==> config.mk <==
export PLATFORM = ihp-sg13g2
export DESIGN_NAME = lcb_req_parser
export DESIGN_NICKNAME = d
export VERILOG_FILES = /design/src/rtl/lcb_req_parser.sv
export SDC_FILE = /design/constraint.sdc
export NUM_CORES = 1
export LEC_CHECK = 0
export BUFFER_PORTS_ARGS = -buffer_cell sg13g2_buf_4
export CORE_ASPECT_RATIO = 0.75
export CORE_MARGIN = 20
export CORE_UTILIZATION = 45
export DETAILED_ROUTE_END_ITERATION = 12
export GPL_ROUTABILITY_DRIVEN = 0
export PLACE_DENSITY = 0.65
export SETUP_SLACK_MARGIN = 0.05
export SLEW_MARGIN = 10
export SYNTH_ARGS = -nofsm -noshare
export SYNTH_HDL_FRONTEND = slang
export SYNTH_SLANG_ARGS = --single-unit
==> constraint.sdc <==
create_clock -name clk80MHz -period 3.23 [get_ports clk80MHz]
set_input_delay 0.1615 -clock clk80MHz [delete_from_list [all_inputs] [get_ports clk80MHz]]
set_output_delay 0.1615 -clock clk80MHz [all_outputs]
set_load 0.02 [all_outputs]
==> src/rtl/lcb_req_parser.sv <==
// lcb_req_parser
// Request-frame parser sitting between the UART byte receiver and the LCB
// answer transmitter. Hunts for SYNC, collects ADDR/CMD/CSUM, validates the
// checksum and the unit address, and issues a one-cycle RQ with the decoded
// command. Corrupted frames and inter-byte timeouts bump a saturating error
// counter; frames for other units are dropped silently.
//
// Build option: define LCB_BROADCAST_EN to also accept ADDR 8'h1F as a
// broadcast (RQ with is_bcast=1). Without it is_bcast is constant 0.
module lcb_req_parser #(
  parameter logic [4:0]  MY_ADDR = 5'd3,
  parameter logic [7:0]  SYNC    = 8'hA5,
  parameter logic [15:0] TIMEOUT = 16'd4000
) (
  input  logic       clk80MHz,
  input  logic       rst,
  input  logic       val,
  input  logic [7:0] data,
  output logic       RQ,
  output logic [7:0] cmd,
  output logic       is_bcast,
  output logic       busy,
  output logic [7:0] err_cnt
);

  typedef enum logic [1:0] {
    HUNT   = 2'd0,
    W_ADDR = 2'd1,
    W_CMD  = 2'd2,
    W_CSUM = 2'd3
  } state_t;

  // Address as it appears on the wire (upper three bits always zero).
  localparam logic [7:0]  MY_ADDR8   = {3'b000, MY_ADDR};
  localparam logic [7:0]  BCAST_ADDR = 8'h1F;
  // Idle-counter value at which a silent line is declared dead.
  localparam logic [15:0] IDLE_LIMIT = TIMEOUT - 16'd1;

  // 8-bit wrap-around checksum over ADDR and CMD.
  function automatic logic [7:0] csum8(input logic [7:0] a, input logic [7:0] b);
    return a + b;
  endfunction

  // Increment that sticks at the top of the 8-bit range.
  function automatic logic [7:0] sat_inc8(input logic [7:0] v);
    return (v == 8'hFF) ? 8'hFF : v + 8'd1;
  endfunction

  state_t      r_state;
  state_t      w_state_nxt;
  logic [7:0]  r_addr;
  logic [7:0]  r_cmd_lat;
  logic [15:0] r_idle;
  logic        r_rq;
  logic [7:0]  r_cmd;
  logic        r_busy;
  logic [7:0]  r_err;

  logic        w_in_frame;
  logic        w_timeout;
  logic        w_csum_byte;
  logic        w_csum_ok;
  logic        w_unicast;
  logic        w_bcast_hit;
  logic        w_accept;
  logic        w_err_evt;

  assign w_in_frame  = (r_state != HUNT);
  // A byte on the limit cycle wins over the timeout.
  assign w_timeout   = w_in_frame && !val && (r_idle == IDLE_LIMIT);
  assign w_csum_byte = (r_state == W_CSUM) && val;
  assign w_csum_ok   = (csum8(r_addr, r_cmd_lat) == data);
  assign w_unicast   = (r_addr == MY_ADDR8);

`ifdef LCB_BROADCAST_EN
  // A unit whose own address is 1F sees those frames as unicast.
  assign w_bcast_hit = (r_addr == BCAST_ADDR) && !w_unicast;
`else
  assign w_bcast_hit = 1'b0;
`endif

  assign w_accept  = w_csum_byte && w_csum_ok && (w_unicast || w_bcast_hit);
  assign w_err_evt = (w_csum_byte && !w_csum_ok) || w_timeout;

  // State register.
  always_ff @(posedge clk80MHz or negedge rst) begin
    if (!rst) begin
      r_state <= HUNT;
    end else begin
      r_state <= w_state_nxt;
    end
  end

  // Next-state logic; SYNC inside a frame is ordinary data (no resync).
  always_comb begin
    w_state_nxt = r_state;
    case (r_state)
      HUNT: begin
        if (val && (data == SYNC)) w_state_nxt = W_ADDR;
      end
      W_ADDR: begin
        if (val)            w_state_nxt = W_CMD;
        else if (w_timeout) w_state_nxt = HUNT;
      end
      W_CMD: begin
        if (val)            w_state_nxt = W_CSUM;
        else if (w_timeout) w_state_nxt = HUNT;
      end
      W_CSUM: begin
        if (val || w_timeout) w_state_nxt = HUNT;
      end
      default: w_state_nxt = HUNT;
    endcase
  end

  // Idle counter: runs only between bytes of a frame, cleared on any byte.
  always_ff @(posedge clk80MHz or negedge rst) begin
    if (!rst) begin
      r_idle <= 16'd0;
    end else if (val || !w_in_frame || w_timeout) begin
      r_idle <= 16'd0;
    end else begin
      r_idle <= r_idle + 16'd1;
    end
  end

  // Capture ADDR and CMD as they arrive.
  always_ff @(posedge clk80MHz or negedge rst) begin
    if (!rst) begin
      r_addr    <= 8'h00;
      r_cmd_lat <= 8'h00;
    end else begin
      if ((r_state == W_ADDR) && val) r_addr    <= data;
      if ((r_state == W_CMD)  && val) r_cmd_lat <= data;
    end
  end

  // Registered request pulse and command hold.
  always_ff @(posedge clk80MHz or negedge rst) begin
    if (!rst) begin
      r_rq  <= 1'b0;
      r_cmd <= 8'h00;
    end else begin
      r_rq <= w_accept;
      if (w_accept) r_cmd <= r_cmd_lat;
    end
  end

  // Busy follows the state the FSM is entering, so it is aligned with RQ.
  always_ff @(posedge clk80MHz or negedge rst) begin
    if (!rst) begin
      r_busy <= 1'b0;
    end else begin
      r_busy <= (w_state_nxt != HUNT);
    end
  end

  // Saturating error counter for checksum failures and timeouts.
  always_ff @(posedge clk80MHz or negedge rst) begin
    if (!rst) begin
      r_err <= 8'h00;
    end else if (w_err_evt) begin
      r_err <= sat_inc8(r_err);
    end
  end

`ifdef LCB_BROADCAST_EN
  logic r_bcast;

  // Broadcast flag, loaded with every accepted frame.
  always_ff @(posedge clk80MHz or negedge rst) begin
    if (!rst) begin
      r_bcast <= 1'b0;
    end else if (w_accept) begin
      r_bcast <= w_bcast_hit;
    end
  end

  assign is_bcast = r_bcast;
`else
  assign is_bcast = 1'b0;
`endif

  assign RQ      = r_rq;
  assign cmd     = r_cmd;
  assign busy    = r_busy;
  assign err_cnt = r_err;

endmodule

==> key figures, run 1 <==
Run status
  • Outcome: finished, final reports clean

CTS
  • Number of post-CTS setup repair buffers: 0
  • Clock tree buffer depth: 2
  • Root Buffer: buf_4
  • CTS H-tree depth: 3
  • Clk pin slew, worst setup/hold paths: 0.05 ns
  • Worst-skew pair later-pin latency: around 0.24 ns
  • Clock Sinks: 52
  • Resize count post-CTS: 0
  • Post-CTS Hold Buffers: 0
  • CTS tree: done
  • Num CTS Buffers: 9

Drt
  • Routed wire per std cell: between 20 and 25 um
  • 1st-iter DRT viols: about 80
  • Final wirelength: about 7700 um
  • Drc violations: 0
  • Vias per Instance: a little over 6
  • DR pass1 iterations: 5
  • Via count: between 1,500 and 2,000
  • Antenna Nets Post-Route: 0

Critical path
  • CP endpoint kind: flop
  • Crit-path slowest cell: nand4_1
  • CP required: between 3 and 4 ns
  • Largest stage delay on the critical path: 0.56 ns
  • CP Class: flop to flop
  • CP arrival: 2.27 ns
  • Crit path cell chain: a21oi_2 -> nor3_1 -> a221oi_1 -> a21oi_2 -> or4_1 -> nand4_1 -> and2_1 -> nand4_1 -> mux2_1
  • Max Fanout on Critical Path: 8
  • CP Launch Type: flop

Cells and area
  • Share of post-route cells with drive strength above 1: roughly 14%
  • Final Non-Filler Cells: between 300 and 400
  • Area Overhead vs Synth: 11.7%
  • Layout fillers: 577
  • # diodes: 0
  • Fin nets: roughly 320

GRT
  • Antenna violations before repair: 0
  • First-pass GRT wire length: roughly 12,000 um
  • Global route total overflow: 0
  • Pin count of the biggest net entering global routing: 9
  • Vias in the first global route: 2,069
  • Gr usage total: approximately 5.2%

Min path
  • Hold Crit Class: input pin to flop

Timing
  • Hold slack: around 0.096 ns
  • Final Skew: 0.00660 ns
  • Slew margin rel.: around 72%
  • Sum Neg Setup Slack: 0 ns
  • Max Clock Freq: approximately 470 MHz
  • Finish-stage setup viols: 0
  • Max-fanout violation count: 0
  • Worst Max-Slew Pin Slew: between 0.7 and 0.8 ns
  • Tcrit/Tclk final: 66.4%
  • Final hold vios: 0
  • Pins Over Slew Limit: 0
  • Tmin final: 2.14 ns
  • RSZ-0062 raised after global routing: no

Logic synthesis
  • XOR/XNOR Fraction of Synth Area: about 8.6%
  • Library cells used by synthesis: 33
  • Post-synthesis compound-gate area fraction: under 10%
  • Largest family of logic cells by synthesized area: simple AND/OR/NAND/NOR gates
  • Sequential cell area fraction in the yosys report: a little over half
  • Yosys warns: 1
  • Cell Area, Synth: between 4000 and 5000 sq um
  • Mapped Nets: between 200 and 300
  • Syn Area/Cell: 18.5 sq um
  • Cell count after synthesis: around 260
  • Simple-Gate Fraction of Synth Area: a little over a fifth
  • Register bit total from synthesis: 52
  • Post-synth top flop: dfrbpq_1
  • Multiplexer area fraction after synthesis: 10.0%

Power
  • Leak pwr: ~0.34 uW
  • PwrDens: 355 nW/um^2
  • Worst vdd ir: 4940 uV

Die
  • Die Area: roughly 21,000 sq um
  • Die H: 130 um
  • Chip Width: 160 um
  • N_taps: 0
  • # rows: 23
  • Starting Density: ~47%
  • I/O Pins: 30
  • CORE AREA: 10,400 sq um

Job
  • Max-cap violation count: 0

Place
  • Hpwl dp: around 5800 um
  • Placed Instances: roughly 300
  • PortBufs: 28
## sequential cells by signal (all words and copies together) (netlist names)
signal / flops
err_cnt: 8
RQ: 1
r_state: 2
r_idle: 16
r_addr: 8
r_cmd_lat: 8
busy: 1
cmd: 8
## synth_stat cells (all sizes together), types with 9 or more instances
library cell / instances / area [sq um]
nand2: 21 / 152
xnor2: 19 / 276
dfrbpq: 52 / 2550
nor2: 27 / 200
inv: 10 / 54.4
o21ai: 15 / 136
mux2: 27 / 490
nand3: 13 / 118
a21oi: 9 / 98.0
xor2: 10 / 145
nand4: 9 / 98.0
## worst max-delay path, delay by kind of cell, from the launching register on
kind / cells / cell delay, ns
and+or+nand+nor: 5 / 1.03
AOI/OAI and AO/OA: 3 / 0.52
DFF: 1 / 0.23
muxes: 1 / 0.26
## layer usage
metal	wire length (um)	vias up	track usage [%]
Metal1	-	1048	-
Metal2	3840	849	12.0
Metal3	3790	22	9.26
Metal4	82	0	0
Metal5	0	-	0
## power by group
| part | total, uW | internal [uW] | switching (uW) |
|---|---|---|---|
| logic | 508 | 254 | 253 |
| registers | 1180 | 1060 | 123 |
| clock network | 248 | 106 | 142 |
## path summary, 6_finish.rpt
path | start | to | slack [ns] | cells past startpoint
min in group asynchronous | rst | cmd[5] | 0.12 | 1
worst max-delay path | r_cmd_lat[0] | cmd[0] | 1.09 | 9
worst min register to register | r_idle[0] | r_idle[0] | 0.32 | 1
worst max register to register | r_cmd_lat[0] | cmd[0] | 1.09 | 9
worst min-delay path | data[0] | r_cmd_lat[0] | 0.1 | 3
max in group asynchronous | rst | r_cmd_lat[1] | 2.39 | 4
## layout make-up
cell class / count / area, sq um / area share, %
clock buffers: 9 / 131 / 2.39
clock inverters: 4 / 21.8 / 0.399
inverters: 10 / 54.4 / 0.997
multi-input cells: 194 / 2200 / 40.4
flip-flops and latches: 52 / 2550 / 46.7
tie cells: 1 / 7.26 / 0.133
repair buffers: 40 / 494 / 9.04
## logic make-up (layout without fill, tap and decap cells)
group / after synthesis / after routing
simple gates: 111 / 111
flops: 52 / 52
xor+xnor: 29 / 29
compound gates: 27 / 27
mux: 27 / 27
buf+inv: 17 / 63
other cells: 1 / 1
## layout by cell type, fill, tap and decap left out
master    count
nand2b_1      3
a21oi_2       3
nor4_1        4
or4_1         1
nor3_2        1
nand4_1       9
and4_1        4
or3_1         1
nor4_2        1
buf_4        37
nor3_1        5
o21ai_1      15
a221oi_1      1
nor2b_1       5
nor2_1       26
a22oi_1       2
dfrbpq_1     52
nor2_2        1
xnor2_1      19
and3_1        5
nand3b_1      2
buf_1        12
nand2_1      21
tielo         1
a21oi_1       6
xor2_1       10
mux2_1       27
nand3_1      13
or2_1         2
inv_1        14
and2_1        7
## stage by stage
| stage | setup WS [ns] | total power [uW] | util, % | instance area [sq um] |
|---|---|---|---|---|
| floorplan | 1.69 | 1560 | - | 4890 |
| global placement | 1.11 | 1680 | 50.9 | 5310 |
| detailed placement | 1.06 | 1700 | 50.9 | 5310 |
| CTS | 1.05 | 1950 | 52.3 | 5460 |
| global route | 0.905 | 2030 | 52.3 | 5460 |
| finish | 1.09 | 1940 | 52.3 | 5460 |
Power figures use the tool's default switching activity.
==> run 2, diff against run 1 <==
==> constraint.sdc (replaced) <==
create_clock -name clk80MHz -period 2.2 [get_ports clk80MHz]
set_input_delay 0.11 -clock clk80MHz [delete_from_list [all_inputs] [get_ports clk80MHz]]
set_output_delay 0.11 -clock clk80MHz [all_outputs]
set_load 0.02 [all_outputs]
==> run 2 against run 1 <==
Critical path depth is 1 higher; first-iteration DRC count is 11% lower; global-route usage down 0.052 points; worst setup slack got worse by 0.72 ns; routed wire length is 1.9% lower; register-to-register slack lost 0.72 ns; clock skew fell by 0.00079 ns; critical path type unchanged; critical endpoint is now cmd[1]; highest routed layer unchanged.
==> key figures, run 2 (synthesis gave the netlist of run 1 again) <==
Critical path
  • Worst R2R Path Depth: 10
  • Crit-path slowest cell: a221oi_1
  • Largest stage delay on the critical path: 0.30 ns
  • CP required: between 2 and 2.5 ns
  • Max Fanout on Critical Path: 6
  • Reg-to-Reg End: cmd[1]
  • CP endpoint: cmd[1]
  • Critical path buffers and inverters: 1
  • CP Launch Type: flop
  • Worst R2R Setup Slack: between 0.3 and 0.4 ns
  • Delay-heaviest family, CP: simple AND/OR/NAND/NOR gates
  • Crit path cell chain: a21oi_2 -> nor3_1 -> a221oi_1 -> a21oi_2 -> or4_1 -> nand4_1 -> and2_1 -> nand4_1 -> buf_1 -> mux2_1
  • Stages on worst setup path: 10
  • Worst R2R Start: r_cmd_lat[0]
  • CP endpoint kind: flop
  • CP Class: flop to flop
  • CP arrival: about 2 ns
  • Critical Path Source: r_cmd_lat[0]

CTS
  • Clock tree buffer depth: 2
  • CTS H-tree depth: 3
  • Resize count post-CTS: 0
  • CTS tree: done
  • Clock Sinks: between 50 and 60
  • Clk pin slew, worst setup/hold paths: 0.05 ns
  • Post-CTS Hold Buffers: 0
  • Root Buffer: buf_4
  • Num CTS Buffers: 9
  • Worst-skew pair later-pin latency: around 0.24 ns
  • Number of post-CTS setup repair buffers: 0

Die
  • Die H: around 130 um
  • # rows: 23
  • CORE AREA: roughly 10,000 sq um
  • I/O Pins: 30
  • Die Area: approximately 21,000 sq um
  • Chip Width: ~160 um
  • N_taps: 0
  • Starting Density: a little under half

Drt
  • Vias per Instance: ~6.3
  • DR pass1 iterations: 4
  • Via count: 1,948
  • Drc violations: 0
  • Routed wire per std cell: about 24 um
  • Antenna Nets Post-Route: 0
  • Final wirelength: approximately 7600 um
  • 1st-iter DRT viols: roughly 70

Place
  • PortBufs: 28
  • Hpwl dp: around 5800 um

Cells and area
  • Area Overhead vs Synth: 11.8%
  • Share of post-route cells with drive strength above 1: about 14%
  • Largest Register: r_idle
  • # diodes: 0
  • Most frequent cells in the layout: 52 x dfrbpq_1, 37 x buf_4, 27 x mux2_1
  • Commonest non-fill, non-tap cell in the layout: dfrbpq_1
  • Fin nets: between 300 and 400
  • Post-layout util: 52.4%
  • Max reg flops: 16

Timing
  • Final Skew: slightly below 0.006 ns
  • Sum Neg Setup Slack: 0 ns
  • Slew margin rel.: between 80% and 90%
  • Pins Over Slew Limit: 0
  • Max Clock Freq: roughly 550 MHz
  • RSZ-0062 raised after global routing: no
  • Max-fanout violation count: 0
  • Final hold vios: 0
  • Worst Max-Slew Pin Slew: about 0.33 ns
  • Tcrit/Tclk final: 83.4%
  • Finish-stage setup viols: 0
  • Tmin final: ~1.8 ns

Power
  • Total power draw: ~2800 uW
  • Seq pwr share: a little over 60%
  • PwrDens: a little over 500 nW/um^2
  • Internal power: 2080 uW
  • Sw frac: about a quarter
  • Clock Power Share: between 10% and 20%
  • Psw: between 700 and 800 uW
  • Combinational Power Share: 26.4%
  • Worst vdd ir: between 5000 and 6000 uV
  • Leak pwr: roughly 0.34 uW

Min path
  • Min-delay src: data[0]
  • Hold Crit Class: input pin to flop

Run status
  • Outcome: finished, final reports clean

GRT
  • Gr usage total: 5.18%
  • First-pass GRT wire length: about 13,000 um
  • Antenna violations before repair: 0
  • Pin count of the biggest net entering global routing: 9
  • Global route total overflow: 0
  • Vias in the first global route: between 2,000 and 2,500

Job
  • Max-cap violation count: 0
==> run 2: cell types whose count changed in the layout (fill, tap and decap cells not counted), sizes merged <==
| cell | before | now |
|---|---|---|
| buf | 49 | 50 |
==> run 2: cell type report <==
class	count	area, sq um
Clock buffer	9	131
Clock inverter	4	21.8
Fill cell	580	4960
Inverter	10	54.4
Multi-Input combinational cell	194	2200
Sequential cell	52	2550
Tie cell	1	7.26
Timing Repair Buffer	41	503
==> run 2: metrics by stage <==
step | hold slack, ns | cells | instance area (sq um) | setup WS (ns)
6_report | 0.0475 | 311 | 5470 | 0.366
5_1_grt | 0.0326 | 311 | 5470 | 0.193
4_1_cts | 0.0366 | 311 | 5470 | 0.349
3_5_place_dp | 0.296 | 298 | 5320 | 0.380
3_3_place_gp | 0.292 | 298 | 5320 | 0.455
2_1_floorplan | 0.206 | 264 | 4890 | 0.655
==> run 2: power by group through the flow <==
stage               Combinational (uW)  Clock (uW)  Sequential, uW
floorplan                          574           0            1710
global placement                   734           0            1740
detailed placement                 743           0            1750
CTS                                751         366            1730
global route                       831         398            1760
finish                             747         356            1730
==> run 2: worst min path at each step <==
stage	slack, ns	endpoint	cells after the start
finish	0.05	r_cmd_lat[0]	3
global route	0.03	r_cmd_lat[0]	3
global placement	0.29	r_cmd_lat[0]	3
detailed placement	0.30	r_cmd_lat[0]	3
floorplan	0.21	RQ	0
CTS	0.04	r_cmd_lat[0]	3
==> run 2: metal layers <==
metal | vias up | routed length, um | global-route usage [%]
Metal5 | - | 0 | 0
Metal1 | 1045 | - | -
Metal4 | 0 | 61 | 0
Metal2 | 886 | 3690 | 11.4
Metal3 | 17 | 3810 | 9.50
==> run 2: worst register-to-register path: cells and delay by family (launching register included) <==
family / cells / stage delay, ns
multiplexers: 1 / 0.17
AND/OR/NAND/NOR: 5 / 0.62
flip-flops: 1 / 0.24
AO/OA/AOI/OAI: 3 / 0.51
buffers and inverters: 1 / 0.19
==> run 3, diff against run 2 <==
==> constraint.sdc (replaced) <==
create_clock -name clk80MHz -period 1.7 [get_ports clk80MHz]
set_input_delay 0.085 -clock clk80MHz [delete_from_list [all_inputs] [get_ports clk80MHz]]
set_output_delay 0.085 -clock clk80MHz [all_outputs]
set_load 0.02 [all_outputs]
==> run 3 against run 2 <==
Total power rose by 32%; largest cell class unchanged; non-clock buffer count rose by 17; critical path type unchanged; clock skew fell by 0.00057 ns; first-iteration DRC count rose by 4.2%; utilization rose by 1.3 points; maximum frequency rose by 12%; clock-buffer cell count did not move.
==> key figures, run 3 (synthesis gave the netlist of run 1 again) <==
Place
  • PortBufs: 28
  • Placed Instances: roughly 310
  • Post-place setup slack: -0.0571 ns
  • Hpwl dp: ~6000 um

Min path
  • Hold worst-path end: r_cmd_lat[0]
  • Min-delay src: data[0]
  • Hold Crit Class: input pin to flop
  • Hold Crit Depth: 3

Cells and area
  • Max reg flops: 16
  • Final Non-Filler Cells: ~330
  • Share of post-route cells with drive strength above 1: around 16%
  • Fin nets: 337
  • Area Overhead vs Synth: 14.7%
  • Layout fillers: a little under 600
  • Largest Register: r_idle
  • # diodes: 0
  • Commonest non-fill, non-tap cell in the layout: dfrbpq_1
  • Most frequent cells in the layout: 50 x dfrbpq_1, 37 x buf_4, 27 x mux2_1

Critical path
  • Max Fanout on Critical Path: 5
  • CP Class: flop to flop
  • Crit path cell chain: nand3_1 -> nand2_1 -> a221oi_1 -> buf_2 -> buf_1 -> xnor2_1 -> a22oi_1 -> nor3_2 -> and2_1 -> nand4_1 -> buf_2 -> mux2_1
  • Reg-to-Reg End: cmd[0]
  • CP Launch Type: flop
  • CP endpoint kind: flop
  • Worst R2R Start: r_cmd_lat[1]
  • CP required: approximately 1.8 ns
  • Crit-path slowest cell: dfrbpq_1
  • Worst R2R Setup Slack: approximately 0.067 ns
  • Worst R2R Path Depth: 12
  • CP arrival: around 1.8 ns
  • Largest stage delay on the critical path: ~0.22 ns
  • Critical Path Most Common Cell: buf_2

Timing
  • Worst Max-Slew Pin Slew: about 0.35 ns
  • Final Skew: 0.00524 ns
  • Tmin final: ~1.6 ns
  • Final hold vios: 0
  • Finish-stage setup viols: 0
  • Slew margin rel.: a little under nine tenths
  • Worst setup margin: approximately 0.067 ns
  • RSZ-0062 raised after global routing: yes
  • Max Clock Freq: approximately 610 MHz
  • Max-fanout violation count: 0
  • Tcrit/Tclk final: a little over nine tenths
  • Pins Over Slew Limit: 0

GRT
  • First-pass GRT wire length: about 13,000 um
  • Antenna violations before repair: 0
  • Vias in the first global route: 2,157
  • Global route total overflow: 0
  • Gr usage total: 5.46%
  • Pin count of the biggest net entering global routing: 9

Power
  • Internal power: 2740 uW
  • Psw: between 1000 and 1500 uW
  • Sw frac: 26.8%
  • Combinational Power Share: between 20% and 30%
  • Worst vdd ir: ~7200 uV
  • Seq pwr share: slightly below 60%
  • Clock Power Share: between 10% and 20%
  • Leak pwr: ~0.33 uW
  • PwrDens: 669 nW/um^2

Die
  • # rows: 23
  • Die Area: 20,900 sq um
  • Chip Width: between 150 and 200 um
  • CORE AREA: roughly 10,000 sq um
  • N_taps: 0
  • Die H: 130 um
  • I/O Pins: 30
  • Starting Density: 46.9%

Drt
  • Vias per Instance: roughly 6
  • Via count: between 1,500 and 2,000
  • 1st-iter DRT viols: 75
  • Drc violations: 0
  • Routed wire per std cell: between 20 and 25 um
  • Antenna Nets Post-Route: 0
  • Final wirelength: between 7000 and 8000 um
  • DR pass1 iterations: 4

CTS
  • Clk pin slew, worst setup/hold paths: around 0.050 ns
  • Clock Sinks: 52
  • Root Buffer: buf_4
  • Clock tree buffer depth: 2
  • CTS tree: done
  • Num CTS Buffers: 9
  • Worst-skew pair later-pin latency: about 0.24 ns
  • CTS H-tree depth: 3

Run status
  • Outcome: finished, final reports clean

Job
  • Max-cap violation count: 0
[run 3: layout make-up]
type	instances	area, sq um	area share [%]
Clock buffer	9	131	2.33
Clock inverter	4	21.8	0.388
Inverter	10	56.2	1.00
Multi-Input combinational cell	194	2200	39.3
Sequential cell	52	2550	45.5
Tie cell	1	7.26	0.129
Timing Repair Buffer	58	637	11.4
[run 3: timing repair]
action | in CTS | in global routing
endpoints found under the setup margin | 15 | 16
hold buffers | 0 | 0
resized for setup | 2 | 5
pin swaps | 3 | 6
setup buffers | 4 | 3
[run 3: layer usage]
layer	routed length, um	vias to the layer above	GRT usage, %
Metal5	0	-	0
Metal4	142	0	0.172
Metal3	3870	34	9.70
Metal2	3980	872	12.2
Metal1	-	1084	-
[run 3: how the worst max path moves through the flow]
stage | start | end | slack (ns) | cells after the start
after floorplan | r_cmd_lat[0] | err_cnt[2] | 0.16 | 10
after global placement | r_cmd_lat[1] | cmd[1] | -0.008 | 10
after detailed placement | r_cmd_lat[1] | err_cnt[6] | -0.06 | 10
after CTS | r_addr[7] | err_cnt[2] | 0.05 | 10
after global routing | r_cmd_lat[7] | cmd[2] | -0.06 | 10
final | r_cmd_lat[1] | cmd[0] | 0.07 | 12
[run 3: critical path: cells and delay by family, from the launching register on]
kind / cells / cell delay (ns)
XOR/XNOR: 1 / 0.08
multiplexers: 1 / 0.15
buffers and inverters: 3 / 0.37
AND/OR/NAND/NOR: 5 / 0.43
AO/OA/AOI/OAI: 2 / 0.25
flip-flops: 1 / 0.22
[run 3: power by group through the flow]
stage | registers, uW | clock network, uW | logic, uW
after floorplan | 2210 | 0 | 743
after global placement | 2220 | 0 | 1020
after detailed placement | 2230 | 0 | 1040
after CTS | 2200 | 481 | 1060
after global routing | 2230 | 521 | 1180
final | 2210 | 465 | 1080
[run 3: through the flow]
step	area (sq um)	hold slack [ns]	utilization, %	TNS, ns	total power [uW]
floorplan	4890	0.181	-	0	2960
CTS	5580	0.0117	53.5	0	3750
global route	5610	0.0128	53.8	-0.426	3940
global placement	5390	0.266	51.7	-0.0154	3230
detailed placement	5390	0.273	51.7	-0.235	3270
finish	5610	0.0246	53.8	0	3750
